==> src/rtl/alu_issue_ctrl.sv <==
// Issue-side controller for the 8-bit registered ALU.
// Accepts one operation per valid/ready handshake, drives and holds the ALU
// operands/INSTRUCT byte for the ALU pipeline latency, captures the result and
// returns it with zero/condition/error flags over a response handshake.
module alu_issue_ctrl #(
  parameter int unsigned ALU_LAT = 1
) (
  input  logic       CLK,
  input  logic       RESET,
  input  logic       REQ_VALID,
  output logic       REQ_READY,
  input  logic [3:0] REQ_OP,
  input  logic [1:0] REQ_IMM_SEL,
  input  logic [7:0] REQ_A,
  input  logic [7:0] REQ_B,
  input  logic [7:0] REQ_IMM,
  input  logic       REQ_CHAIN,
  output logic [7:0] ALU_A,
  output logic [7:0] ALU_B,
  output logic [7:0] ALU_IMM,
  output logic [7:0] ALU_INSTRUCT,
  input  logic [7:0] ALU_RESULT,
  output logic       RSP_VALID,
  input  logic       RSP_READY,
  output logic [7:0] RSP_RESULT,
  output logic       RSP_ZERO,
  output logic       RSP_COND,
  output logic       RSP_ERR
);

  localparam int unsigned DATA_W = 8;
  localparam int unsigned OP_W   = 4;
  localparam int unsigned NIB_W  = 4;
  localparam int unsigned CNT_W  = 3;

  localparam logic [1:0] S_IDLE = 2'd0;
  localparam logic [1:0] S_WAIT = 2'd1;
  localparam logic [1:0] S_RESP = 2'd2;

  localparam logic [1:0] SEL_NONE  = 2'b00;
  localparam logic [1:0] SEL_IMM_B = 2'b01;
  localparam logic [1:0] SEL_IMM_A = 2'b10;

  localparam logic [NIB_W-1:0] NIB_NONE  = 4'h0;
  localparam logic [NIB_W-1:0] NIB_IMM_B = 4'hD;
  localparam logic [NIB_W-1:0] NIB_IMM_A = 4'hE;

  localparam logic [OP_W-1:0] OP_CMP_9 = 4'h9;
  localparam logic [OP_W-1:0] OP_CMP_A = 4'hA;
  localparam logic [OP_W-1:0] OP_CMP_B = 4'hB;

  logic [1:0]        state_q,        state_d;
  logic [CNT_W-1:0]  cnt_q,          cnt_d;
  logic              req_ready_q,    req_ready_d;
  logic [DATA_W-1:0] alu_a_q,        alu_a_d;
  logic [DATA_W-1:0] alu_b_q,        alu_b_d;
  logic [DATA_W-1:0] alu_imm_q,      alu_imm_d;
  logic [DATA_W-1:0] alu_instruct_q, alu_instruct_d;
  logic              rsp_valid_q,    rsp_valid_d;
  logic [DATA_W-1:0] rsp_result_q,   rsp_result_d;
  logic              rsp_zero_q,     rsp_zero_d;
  logic              rsp_cond_q,     rsp_cond_d;
  logic              rsp_err_q,      rsp_err_d;
  logic [DATA_W-1:0] last_result_q,  last_result_d;

  logic              accept;
  logic              sel_illegal;
  logic [NIB_W-1:0]  imm_nib;
  logic [OP_W-1:0]   issued_op;
  logic              issued_is_cmp;

  // Handshake qualification: ready is only ever high while idle.
  assign accept      = REQ_VALID & req_ready_q;
  assign sel_illegal = (REQ_IMM_SEL == 2'b11);

  // Immediate-select encoding for the low INSTRUCT nibble.
  always_comb begin
    imm_nib = NIB_NONE;
    case (REQ_IMM_SEL)
      SEL_NONE:  imm_nib = NIB_NONE;
      SEL_IMM_B: imm_nib = NIB_IMM_B;
      SEL_IMM_A: imm_nib = NIB_IMM_A;
      default:   imm_nib = NIB_NONE;
    endcase
  end

  // Compare ops report their boolean in result bit 0.
  assign issued_op     = alu_instruct_q[DATA_W-1:NIB_W];
  assign issued_is_cmp = (issued_op == OP_CMP_9) || (issued_op == OP_CMP_A) ||
                         (issued_op == OP_CMP_B);

  // Next-state and datapath next values; every register holds by default.
  always_comb begin
    state_d        = state_q;
    cnt_d          = cnt_q;
    alu_a_d        = alu_a_q;
    alu_b_d        = alu_b_q;
    alu_imm_d      = alu_imm_q;
    alu_instruct_d = alu_instruct_q;
    rsp_result_d   = rsp_result_q;
    rsp_zero_d     = rsp_zero_q;
    rsp_cond_d     = rsp_cond_q;
    rsp_err_d      = rsp_err_q;
    last_result_d  = last_result_q;

    case (state_q)
      S_IDLE: begin
        if (accept) begin
          if (sel_illegal) begin
            // Illegal select never reaches the ALU; answer immediately.
            rsp_result_d = '0;
            rsp_zero_d   = 1'b1;
            rsp_cond_d   = 1'b0;
            rsp_err_d    = 1'b1;
            state_d      = S_RESP;
          end else begin
            alu_a_d        = REQ_CHAIN ? last_result_q : REQ_A;
            alu_b_d        = REQ_B;
            alu_imm_d      = REQ_IMM;
            alu_instruct_d = {REQ_OP, imm_nib};
            cnt_d          = CNT_W'(ALU_LAT);
            state_d        = S_WAIT;
          end
        end
      end

      S_WAIT: begin
        // One cycle for the ALU to sample plus ALU_LAT cycles of pipeline.
        if (cnt_q == '0) begin
          rsp_result_d  = ALU_RESULT;
          rsp_zero_d    = (ALU_RESULT == '0);
          rsp_cond_d    = issued_is_cmp & ALU_RESULT[0];
          rsp_err_d     = 1'b0;
          last_result_d = ALU_RESULT;
          state_d       = S_RESP;
        end else begin
          cnt_d = cnt_q - CNT_W'(1);
        end
      end

      S_RESP: begin
        if (RSP_READY) begin
          state_d = S_IDLE;
        end
      end

      default: begin
        state_d = S_IDLE;
      end
    endcase
  end

  // Handshake flags are registered from the next state so they track it exactly.
  assign req_ready_d = (state_d == S_IDLE);
  assign rsp_valid_d = (state_d == S_RESP);

  // State register.
  always_ff @(posedge CLK or negedge RESET) begin
    if (!RESET) begin
      state_q <= S_IDLE;
    end else begin
      state_q <= state_d;
    end
  end

  // Datapath and handshake registers; reset drops any in-flight operation.
  always_ff @(posedge CLK or negedge RESET) begin
    if (!RESET) begin
      cnt_q          <= '0;
      req_ready_q    <= 1'b0;
      alu_a_q        <= '0;
      alu_b_q        <= '0;
      alu_imm_q      <= '0;
      alu_instruct_q <= '0;
      rsp_valid_q    <= 1'b0;
      rsp_result_q   <= '0;
      rsp_zero_q     <= 1'b0;
      rsp_cond_q     <= 1'b0;
      rsp_err_q      <= 1'b0;
      last_result_q  <= '0;
    end else begin
      cnt_q          <= cnt_d;
      req_ready_q    <= req_ready_d;
      alu_a_q        <= alu_a_d;
      alu_b_q        <= alu_b_d;
      alu_imm_q      <= alu_imm_d;
      alu_instruct_q <= alu_instruct_d;
      rsp_valid_q    <= rsp_valid_d;
      rsp_result_q   <= rsp_result_d;
      rsp_zero_q     <= rsp_zero_d;
      rsp_cond_q     <= rsp_cond_d;
      rsp_err_q      <= rsp_err_d;
      last_result_q  <= last_result_d;
    end
  end

  assign REQ_READY    = req_ready_q;
  assign ALU_A        = alu_a_q;
  assign ALU_B        = alu_b_q;
  assign ALU_IMM      = alu_imm_q;
  assign ALU_INSTRUCT = alu_instruct_q;
  assign RSP_VALID    = rsp_valid_q;
  assign RSP_RESULT   = rsp_result_q;
  assign RSP_ZERO     = rsp_zero_q;
  assign RSP_COND     = rsp_cond_q;
  assign RSP_ERR      = rsp_err_q;

endmodule

==> config.mk <==
export PLATFORM = asap7
export DESIGN_NAME = alu_issue_ctrl
export DESIGN_NICKNAME = d
export VERILOG_FILES = /design/src/rtl/alu_issue_ctrl.sv
export SDC_FILE = /design/constraint.sdc
export NUM_CORES = 1
export LEC_CHECK = 0
export BUFFER_PORTS_ARGS = -buffer_cell BUFx2_ASAP7_75t_R
export CORE_AREA = 1 1 9.6 9.8
export CORNER = TC
export CTS_BUF_LIST = BUFx4_ASAP7_75t_R BUFx8_ASAP7_75t_R
export DETAILED_ROUTE_END_ITERATION = 16
export DIE_AREA = 0 0 10.6 10.8
export GPL_ROUTABILITY_DRIVEN = 0
export PLACE_DENSITY = 0.84
export SYNTH_ARGS = -nofsm -noshare
export SYNTH_HDL_FRONTEND = slang
export SYNTH_SLANG_ARGS = --single-unit
==> constraint.sdc <==
# times in ps, capacitances in fF
create_clock -name CLK -period 270 [get_ports CLK]
set_input_delay 54 -clock CLK [delete_from_list [all_inputs] [get_ports CLK]]
set_output_delay 54 -clock CLK [all_outputs]
set_load 1 [all_outputs]
### After elaboration in Yosys (flattened, before gate mapping)

Cells that the tools add are included.

* add/subtract/negate cells: 1
* eq/ne operators: 14
* multiplexer cells: 25
* bitwise operators: 3
* reduce and logical (&&, ||, !) cells: 11

Operators by type and width (number)
* 2-to-1 mux 8 bit: 4
* case mux 8 bit (2 select lines): 1
* equality test 4 bit, second input constant: 3
* inequality test 2 bit, second input constant: 5
* 2-to-1 mux 3 bit: 3
* equality test 2 bit, second input constant: 4
* zero test 8 bit: 1
* 2-to-1 mux 2 bit: 4
* case mux 4 bit (2 select lines): 1
* AND reduction 4 bit: 2
* 2-to-1 mux 1 bit: 7
* case mux 1 bit (2 select lines): 3
* case mux 2 bit (3 select lines): 1
* case mux 3 bit (2 select lines): 1
* equality test 2 x 1 -> 1 bit, second input constant: 2
* zero test 2 bit: 2
* zero test 3 bit: 1
* AND reduction 3 bit: 1
* subtractor 3 x 1 -> 3 bit, second input constant: 1
* AND 1 bit: 2
* logical OR 1 bit: 2
* AND reduction 2 bit: 1
* nonzero test 2 bit: 1
* NOT 1 bit: 1

* bits in registers: 58
* input port bits: 43

### Logic depth before layout (Yosys ltp)

Gate-level depths: netlist of the first run.

* depth in word-level cells: 6
* depth in mapped cells: 7
* gate-level depth less buffers: 4

### Worst setup path after synthesis of the first run

Ideal clock, no wire load.

* path kind: reg-to-reg
* from: reg RSP_VALID (netlist name)
* to: reg alu_a_q[0] (netlist: ALU_A[0])
* data arrival time: 225.8 ps
* required time: 251.2 ps
* slack: 25.5 ps
* cell stages (with the launch flop): 7
* clock period less this slack: 244.5 ps
* path through: DFFASRHQNx1 NAND2x1 OR4x2 INVx3 BUFx6f BUFx12f OA21x2

RTL lines
* end signal: assignment: RTL line 184 `alu_a_q <= alu_a_d;`
* end: declaration: RTL line 55 `logic [DATA_W-1:0] alu_a_q, alu_a_d;`

### Worst setup path in the final report of the first run

* from: reg state_q[0]
* to: reg alu_instruct_q[4] (netlist: ALU_INSTRUCT[4])

* longest elaborated chain between the ends: 2

Ends and longest elaborated chain
* start: declaration: RTL line 52 `logic [1:0] state_q, state_d;`
* start signal: assignment: RTL line 162 `state_q <= state_d;`
* zero test 2 bit: RTL line 106 `case (state_q)`
* AND reduction 3 bit (no line)
* end signal: assignment: RTL line 187 `alu_instruct_q <= alu_instruct_d;`
* end: declaration: RTL line 58 `logic [DATA_W-1:0] alu_instruct_q, alu_instruct_d;`

No other way between the ends.
A chain may end at the register's enable or synchronous reset.

==> summary.md, run 1 <==
| Metric | Value |
|---|---|
| Number of global-route vias before repair | `2,619` |
| Num ports | `88` |
| Vias | `2,667` |
| TNS Setup | `0 ps` |
| WL/cell | `1.513 um` |
| Post-synthesis xor/xnor area fraction | `0` |
| Via/cell ratio | `5.773` |
| Routed wire length | `699 um` |
| Clock network fraction of total power | `0.118` |
| Clock tree buffer depth | `2` |
| Layout Nets | `441` |
| Async set-or-reset flop fraction in the synthesized netlist | `1.000` |
| Min cycle time layout | `247.2 ps` |
| DR iter-0 viols | `34` |
| Library cells used by synthesis | `28` |
| Worst hold slack | `10.52 ps` |
| Largest family of logic cells by synthesized area | `simple AND/OR/NAND/NOR gates` |
| Post-synthesis simple-gate area fraction | `0.1752` |
| H-tree Lvls | `2` |
| Clk_skew | `3.902 ps` |
| Area leader, netlist | `DFFASRHQNx1` |
| Residual DRC | `0` |
| Post-synthesis compound-gate area fraction | `0.1573` |
| Synth warnings | `1` |
| Maxcap violations | `0` |
| RSZ-0062 raised after global routing | `false` |
| Final-report setup violation count | `0` |
| Worst-Margin Slew | `78.33 ps` |
| Crit path DAT | `288 ps` |
| Adder-Cell Fraction of Synth Area | `0` |
| Final worst path period share | `0.9155` |
| Sink Count | `56` |
| LEAKAGE | `30.87 nW` |
| Max transition margin | `0.7552` |
| Die W | `10.60 um` |
| Root buf cell | `BUFx4` |
| Grt ovf | `0` |
| Final core occ | `0.6568` |
| Final hold vios | `0` |
| First-pass GRT wire length | `1143 um` |
| Port Buffers | `87` |
| CP peak stage delay | `73 ps` |
| Core Rows | `32` |
| Worst-path fanout max | `29` |
| Slew Viols, Final | `0` |
| Logic pwr share | `0.474` |
| Part of the power in registers | `0.408` |
| Crit end category | `flip-flop` |
| CTS tree | `done` |
| Maximum vdd ir drop | `5.248 mV` |
| Post-synthesis average cell area | `0.1498 sq um` |
| Cells after Synth | `255` |
| Synth top area share | `0.5557` |
| Antenna diodes | `0` |
| Pin count of the biggest net entering global routing | `43` |
| Reg clk slew, reported paths | `28 ps` |
| Sequential share of the synthesized area | `0.5557` |
| Max Fclk | `4.046 GHz` |
| Status | `complete, no violations` |
| Hold Path Class | `in2async` |
| Internal power | `0.7296 mW` |
| Power Density | `22,580 mW/mm^2` |
| Sw frac | `0.3328` |
| Top cells by area, synth | `DFFASRHQNx1 (56%), AO21x1 (7.8%), INVx1 (5.7%), AND2x2 (4.8%), OA21x2 (3.2%)` |
| Die area | `114.5 sq um` |
| NetSw | `0.3639 mW` |
| CTS Buf Count | `5` |
| Setup crit start kind | `flip-flop` |
| Top FF cell, synth | `DFFASRHQNx1` |
| Share of cells above drive strength 1 | `0.3769` |
| Dpl hpwl | `551.8 um` |
| Core Area | `73.72 sq um` |
| Critical-path cell list | `NAND2x1 -> OR4x2 -> INVx3 -> AO21x1` |
| GRT Resource Usage Total | `0.07775` |
| Mapped cell area | `38.20 sq um` |
| Critical path class | `reg2reg` |
| Pre-Repair DR Iteration Count | `2` |
| Die Height | `10.80 um` |
| Syn-to-layout area delta | `26.75%` |
| #FFs+latches synth | `56` |
| Resize count post-CTS | `0` |
| Critical Path RT | `311 ps` |
| Slowest cell on crit path | `DFFASRHQNx1` |
| Antenna-violating nets left | `0` |
| Initial Utilization | `0.5182` |
| Clk Latency, worst-skew pair | `58 ps` |
==> metrics by stage <==
step	cell area [sq um]	power, mW	std cells	worst slack, ps
floorplan	40.61	0.8589	310	25.47
global placement	47.49	0.9661	454	14.76
detailed placement	47.49	0.9752	454	11.19
CTS	48.42	1.099	462	23.37
global route	48.42	1.139	462	15.65
finish	48.42	1.094	462	22.82
==> power groups by stage <==
stage / sequential [mW] / clock [mW] / combinational [mW]
after floorplan: 0.451 / 0 / 0.408
after global placement: 0.452 / 0 / 0.514
after detailed placement: 0.454 / 0 / 0.521
after CTS: 0.446 / 0.129 / 0.523
after global routing: 0.452 / 0.137 / 0.549
final: 0.446 / 0.129 / 0.519
==> worst max-delay path, delay by kind of cell, from the launching register on <==
family	cells	cell delay (ps)
and+or+nand+nor	2	77
DFF	1	73
buffers and inverters	1	41
AOI/OAI and AO/OA	1	31
==> cell usage after synthesis (2+ instances only) <==
| master | count |
|---|---|
| AO32x1 | 8 |
| OR3x1 | 5 |
| AND3x1 | 4 |
| AND2x2 | 21 |
| BUFx6f | 6 |
| NOR2x1 | 13 |
| OA21x2 | 12 |
| BUFx2 | 3 |
| BUFx12f | 3 |
| OR2x2 | 10 |
| AO21x2 | 2 |
| OAI21x1 | 2 |
| DFFASRHQNx1 | 56 |
| AO21x1 | 34 |
| NAND2x1 | 13 |
| OR4x1 | 2 |
| INVx1 | 50 |
==> final cells by class <==
| cell class | count | area, sq um |
|---|---|---|
| repair buffers | 94 | 7.057 |
| well taps | 64 | 1.866 |
| fillers | 383 | 25.30 |
| multi-input cells | 134 | 12.70 |
| clock buffers | 7 | 0.8602 |
| inverters | 51 | 2.260 |
| tie cells | 56 | 2.449 |
| flip-flops and latches | 56 | 21.23 |
==> state kept, by name (all words and copies together), names as in the netlist, 3 cells and up <==
signal,cells
cnt_q,3
last_result_q,8
ALU_INSTRUCT,7
ALU_A,8
ALU_B,8
ALU_IMM,8
RSP_RESULT,8
==> placed cells by master, fill, tap and decap left out, types with 5 or more instances in the layout <==
master and instances:
OA21x2 12, INVx1 50, BUFx4 5, AND2x2 21, TIEHIx1 56, NAND2x1 13
OR3x1 5, AO21x1 34, NOR2x1 13, OR2x2 10, AO32x1 8, DFFASRHQNx1 56
BUFx2 88
==> path summary, 6_finish.rpt <==
kind,start,end,slack (ps),cells past startpoint
worst max-delay path,state_q[0],ALU_INSTRUCT[4],23,4
worst min-delay path,RESET,ALU_INSTRUCT[1],11,2
worst max register to register,state_q[0],ALU_INSTRUCT[4],23,4
worst min register to register,ALU_INSTRUCT[3],ALU_INSTRUCT[3],56,1
max in group asynchronous,RESET,ALU_INSTRUCT[4],177,3
min in group CLK,REQ_OP[3],ALU_INSTRUCT[7],11,2
==> layer usage <==
| metal | vias up | track usage | wire length (um) |
|---|---|---|---|
| M1 | 1032 | - | - |
| M2 | 1397 | 0.1566 | 235 |
| M7 | - | 0 | 0 |
| M5 | 0 | 0.02114 | 27 |
| M4 | 32 | 0.05205 | 114 |
| M3 | 206 | 0.1539 | 321 |
| M6 | 0 | 0 | 0 |
==> kinds of logic after synthesis <==
| family | Yosys count |
|---|---|
| and+or+nand+nor | 73 |
| buffers and inverters | 64 |
| AOI/OAI and AO/OA | 61 |
| DFF | 56 |
| other | 1 |
==> repair_timing <==
item | 4_1_cts | 5_1_grt
setup buffers | 0 | 0
hold endpoints to repair | 14 | 0
hold buffers | 1 | 0
No activity file was read; power rests on OpenSTA's default activity.
==> run 2: changes to the inputs <==
GPL_TIMING_DRIVEN = 0   (was unset)
REMOVE_ABC_BUFFERS = 1   (was unset)
==> run 2 against run 1 <==
Power grew 1.0%. Combinational power grew 1%. Final area is essentially flat. Global-route usage grew 0.57 points. Maximum frequency shrank 4.7%.
==> summary.md, run 2 (same netlist as run 1, synthesis figures left out) <==
| Metric | Value |
|---|---|
| Status | `complete, no violations` |
| Final Cell Area | `48.41 sq um` |
| Vias | `2,710` |
| Most common cell after layout, fill and taps aside | `BUFx2` |
| Pre-CTS WS | `-58.75 ps` |
| RSZ-0062 raised after global routing | `false` |
| Root buf cell | `BUFx4` |
| CTS Buf Count | `5` |
| Share of cells above drive strength 1 | `0.3819` |
| Crit end category | `flip-flop` |
| Port Buffers | `87` |
| Worst-Margin Slew | `257.5 ps` |
| Hold Path Class | `in2reg` |
| Most frequent cells in the layout | `BUFx2 (87), DFFASRHQNx1 (56), TIEHIx1 (56), INVx1 (50), AO21x1 (34)` |
| Slowest cell on crit path | `DFFASRHQNx1` |
| Antenna diodes | `0` |
| Dpl cell area | `46.85 sq um` |
| Maxcap violations | `0` |
| Crit path DAT | `313 ps` |
| Storage element area | `21.23 sq um` |
| Worst hold slack | `10.99 ps` |
| M2 wire length | `242 um` |
| Die W | `10.60 um` |
| Number of fill cells in the layout | `394` |
| Residual DRC | `0` |
| Final-report setup violation count | `0` |
| Core Rows | `32` |
| Core Area | `73.72 sq um` |
| Antenna-violating nets left | `0` |
| Number of global-route vias before repair | `2,708` |
| Initial Utilization | `0.5182` |
| Clk Latency, worst-skew pair | `59 ps` |
| Clk_skew | `4.035 ps` |
| Min cycle time layout | `259.4 ps` |
| H-tree Lvls | `2` |
| Maximum vdd ir drop | `5.076 mV` |
| LEAKAGE | `30.70 nW` |
| Final hold vios | `0` |
| Max Fclk | `3.855 GHz` |
| Multi-input logic area | `12.89 sq um` |
| Routed wire length | `762 um` |
| Final worst path period share | `0.9608` |
| R2R Setup Slk | `11 ps` |
| Buf/Inv on CP | `0` |
| Syn-to-layout area delta | `26.72%` |
| M4 wire len | `96 um` |
| Max transition margin | `0.1954` |
| Final WS setup | `10.58 ps` |
| Die Height | `10.80 um` |
| Pre-Repair DR Iteration Count | `2` |
| WL M3 | `373 um` |
| GRT Resource Usage Total | `0.08341` |
| Via/cell ratio | `5.866` |
| Sink Count | `56` |
| Worst-path fanout max | `20` |
| CTS tree | `done` |
| Num ports | `88` |
| Setup crit start kind | `flip-flop` |
| Layout Nets | `440` |
| Pin count of the biggest net entering global routing | `57` |
| WL/cell | `1.649 um` |
| Top delay family on crit path | `simple AND/OR/NAND/NOR gates` |
| Critical Path RT | `324 ps` |
| Critical-path cell list | `AND3x2 -> AND3x4 -> NOR2x2 -> AO32x1` |
| Dpl hpwl | `535 um` |
| Reg clk slew, reported paths | `28 ps` |
| DR iter-0 viols | `86` |
| Clock tree buffer depth | `2` |
| First-pass GRT wire length | `1206 um` |
| Slew Viols, Final | `0` |
| Hold_buf cts | `0` |
| Power Density | `22,830 mW/mm^2` |
| Critical path class | `reg2reg` |
| Grt ovf | `0` |
| CP peak stage delay | `74 ps` |
| Die area | `114.5 sq um` |
| Final Total Pwr | `1.105 mW` |
## run 2: worst paths after layout
| kind | start | end | cells past startpoint |
|---|---|---|---|
| worst max-delay path | cnt_q[2] | RSP_RESULT[7] | 4 |
| worst min-delay path | REQ_OP[3] | ALU_INSTRUCT[7] | 2 |
| worst max register to register | cnt_q[2] | RSP_RESULT[7] | 4 |
| worst min register to register | ALU_INSTRUCT[3] | ALU_INSTRUCT[3] | 1 |
| max in group asynchronous | RESET | cnt_q[1] | 1 |
| min in group asynchronous | RESET | ALU_IMM[4] | 1 |
## run 2: cell type report
| cell class | instances | share of cell area |
|---|---|---|
| Tap cell | 64 | 0.03855 |
| Tie cell | 56 | 0.05060 |
| Timing Repair Buffer | 92 | 0.1401 |
| Multi-Input combinational cell | 135 | 0.2663 |
| Sequential cell | 56 | 0.4386 |
| Clock buffer | 8 | 0.01837 |
| Inverter | 51 | 0.04759 |
## run 2: metal layers
metal | global-route usage | vias to the layer above | share of wire
M1 | - | 1034 | -
M2 | 0.1627 | 1420 | 0.32
M3 | 0.1769 | 200 | 0.49
M4 | 0.03565 | 56 | 0.13
M5 | 0.03398 | 0 | 0.064
M6 | 0 | 0 | 0
M7 | 0 | - | 0
## run 2: stage by stage
stage          TNS, ps    util  std cells
2_1_floorplan   -362.4       -        297
3_3_place_gp     -1580  0.6355        448
3_5_place_dp     -1790  0.6355        448
4_1_cts              0  0.6515        458
5_1_grt              0  0.6566        462
6_report             0  0.6566        462
## run 2: what timing repair did
item	CTS	global route
gates cloned	1	0
pin swaps	1	1
endpoints found under the hold margin	0	0
setup buffers	1	4
resized for setup	4	2
setup endpoints to repair	42	36
## run 2: where the power goes
part / leakage [nW] / switching [mW] / internal, mW
clock network: 1.07 / 0.0723 / 0.0592
registers: 9.54 / 0.0542 / 0.393
logic: 20.1 / 0.247 / 0.279
total: 30.7 / 0.374 / 0.731
==> run 3: changes to the inputs <==
CORE_AREA = 1 1 9.5 9.7   (was 1 1 9.6 9.8)
DIE_AREA = 0 0 10.5 10.7   (was 0 0 10.6 10.8)
PLACE_DENSITY = 0.85   (was 0.84)
clock period = 300 ps   (was 270 ps; I/O delays follow)
==> run 3 against run 2 <==
Wire length shrank 4.5%. Sequential share of layout area grew 0.70 points. Sequential power shrank 9.2%. Critical endpoint is now ALU_A[0]. Largest cell class unchanged. Highest routed layer unchanged.
==> summary.md, run 3 (same netlist as run 1, synthesis figures left out) <==
| Metric | Value |
|---|---|
| Clock network fraction of total power | `0.104` |
| Multi-input logic area | `12.86 sq um` |
| Final-report setup violation count | `0` |
| Vias | `2,685` |
| Residual DRC | `0` |
| TNS Setup | `0 ps` |
| Hold_sp | `REQ_B[3]` |
| First-pass GRT wire length | `1159 um` |
| Crit path DAT | `331 ps` |
| Die W | `10.50 um` |
| Critical Path Source | `RSP_VALID` |
| Min cycle time layout | `289.1 ps` |
| Number of fill cells in the layout | `405` |
| Die Height | `10.70 um` |
| Setup crit start kind | `flip-flop` |
| Clk Latency, worst-skew pair | `58 ps` |
| Clk_skew | `4.350 ps` |
| Final hold vios | `0` |
| Max Fclk | `3.459 GHz` |
| FF-to-FF End | `ALU_A[0]` |
| LEAKAGE | `29.60 nW` |
| Part of the power in registers | `0.422` |
| Hold path cells | `2` |
| Total setup buffers inserted after CTS | `0` |
| Status | `complete, no violations` |
| Hold endpoint | `ALU_B[3]` |
| Maxcap violations | `0` |
| Most frequent cells in the layout | `BUFx2 (87), DFFASRHQNx1 (56), TIEHIx1 (56), INVx1 (50), AO21x1 (34)` |
| Slowest cell on crit path | `DFFASRHQNx1` |
| Die area | `112.4 sq um` |
| Fin cells | `454` |
| R2R cell count | `4` |
| Pre-Repair DR Iteration Count | `3` |
| Final Total Pwr | `0.9617 mW` |
| Clock tree buffer depth | `2` |
| Slew Viols, Final | `0` |
| Core Area | `70.51 sq um` |
| Routed wire length | `728 um` |
| Antenna-violating nets left | `0` |
| Root buf cell | `BUFx4` |
| Storage element area | `21.23 sq um` |
| WL/cell | `1.604 um` |
| Most common cell after layout, fill and taps aside | `BUFx2` |
| R2R Setup Slk | `11 ps` |
| Num ports | `88` |
| H-tree Lvls | `2` |
| Sink Count | `56` |
| Port Buffers | `87` |
| Core Rows | `31` |
| Grt ovf | `0` |
| Share of cells above drive strength 1 | `0.3673` |
| Placed cells | `446` |
| Critical path class | `reg2reg` |
| Sw frac | `0.3433` |
| RSZ-0062 raised after global routing | `false` |
| CP peak stage delay | `86 ps` |
| Reg clk slew, reported paths | `29 ps` |
| RR Startpoint | `RSP_VALID` |
| Internal power | `0.6316 mW` |
| Power Density | `20,180 mW/mm^2` |
| Layout Nets | `435` |
| Hold_buf cts | `0` |
| Critical-path cell list | `NAND2x1 -> OR4x2 -> INVx5 -> OA21x2` |
| Maximum vdd ir drop | `4.824 mV` |
| Worst-path fanout max | `29` |
| Worst-Margin Slew | `246.2 ps` |
| Logic pwr share | `0.474` |
| Crit end category | `flip-flop` |
| DR iter-0 viols | `111` |
| CTS tree | `done` |
| Dpl hpwl | `520.3 um` |
| CTS Buf Count | `5` |
| Hold Path Class | `in2reg` |
| Critical Path RT | `342 ps` |
| Max transition margin | `0.2306` |
| GRT Resource Usage Total | `0.08020` |
| Initial Utilization | `0.5418` |
| Final worst path period share | `0.9636` |
| Via/cell ratio | `5.914` |
| Pin count of the biggest net entering global routing | `57` |
| NetSw | `0.3301 mW` |
| Antenna diodes | `0` |
| Number of global-route vias before repair | `2,612` |
| Syn-to-layout area delta | `24.73%` |
[run 3: changes by cell type in the layout (fill, tap and decap cells not counted), sizes merged]
cell and change:
INV +1, BUF -7
[run 3: worst max path at each step]
stage	to	slack [ps]	depth (start not counted)
6_report	ALU_A[0]	11	4
5_1_grt	ALU_A[0]	4	4
4_1_cts	RSP_RESULT[1]	3	4
3_5_place_dp	ALU_A[0]	-32	5
3_3_place_gp	ALU_A[4]	-29	5
2_1_floorplan	ALU_A[0]	15	4
[run 3: timing repair]
item	4_1_cts	5_1_grt
resized for setup	1	2
setup endpoints to repair	29	18
gates cloned	1	0
pin swaps	1	0
[run 3: worst max-delay path: cells and delay by family (launching register included)]
kind                   cells  cell delay [ps]
AND/OR/NAND/NOR            2              103
AO/OA/AOI/OAI              1               33
buffers and inverters      1               41
flip-flops                 1               86
[run 3: power groups by stage]
stage / Combinational, mW / Clock [mW] / Sequential [mW]
floorplan: 0.318 / 0 / 0.406
CTS: 0.457 / 0.102 / 0.406
finish: 0.456 / 0.100 / 0.406
global route: 0.480 / 0.108 / 0.412
detailed placement: 0.452 / 0 / 0.413
global placement: 0.446 / 0 / 0.410
[run 3: cell type report]
| class | count | share of cell area |
|---|---|---|
| Tap cell | 62 | 0.03794 |
| Multi-Input combinational cell | 135 | 0.2699 |
| Sequential cell | 56 | 0.4455 |
| Clock inverter | 1 | 0.001224 |
| Inverter | 51 | 0.04804 |
| Clock buffer | 6 | 0.01285 |
| Timing Repair Buffer | 87 | 0.1331 |
| Tie cell | 56 | 0.05141 |
[run 3: per-stage QoR]
stage                     hold slack, ps  setup slack, ps  instance area [sq um]  utilization
final                              16.73            10.93                  47.65       0.6758
after CTS                          16.79            3.232                  47.57       0.6747
after global placement             57.18           -28.69                  46.79       0.6636
after floorplan                    38.84            14.54                  38.64            -
after detailed placement           57.19           -32.46                  46.79       0.6636
after global routing               15.17            4.355                  47.65       0.6758
[run 3: layer usage]
layer	global-route usage	part of all wire	wire length, um	up-vias
M1	-	-	-	1023
M2	0.1674	0.33	241	1410
M3	0.1603	0.48	346	203
M4	0.03642	0.13	97	49
M7	0	0	0	-
M5	0.03059	0.058	42	0
M6	0	0	0	0
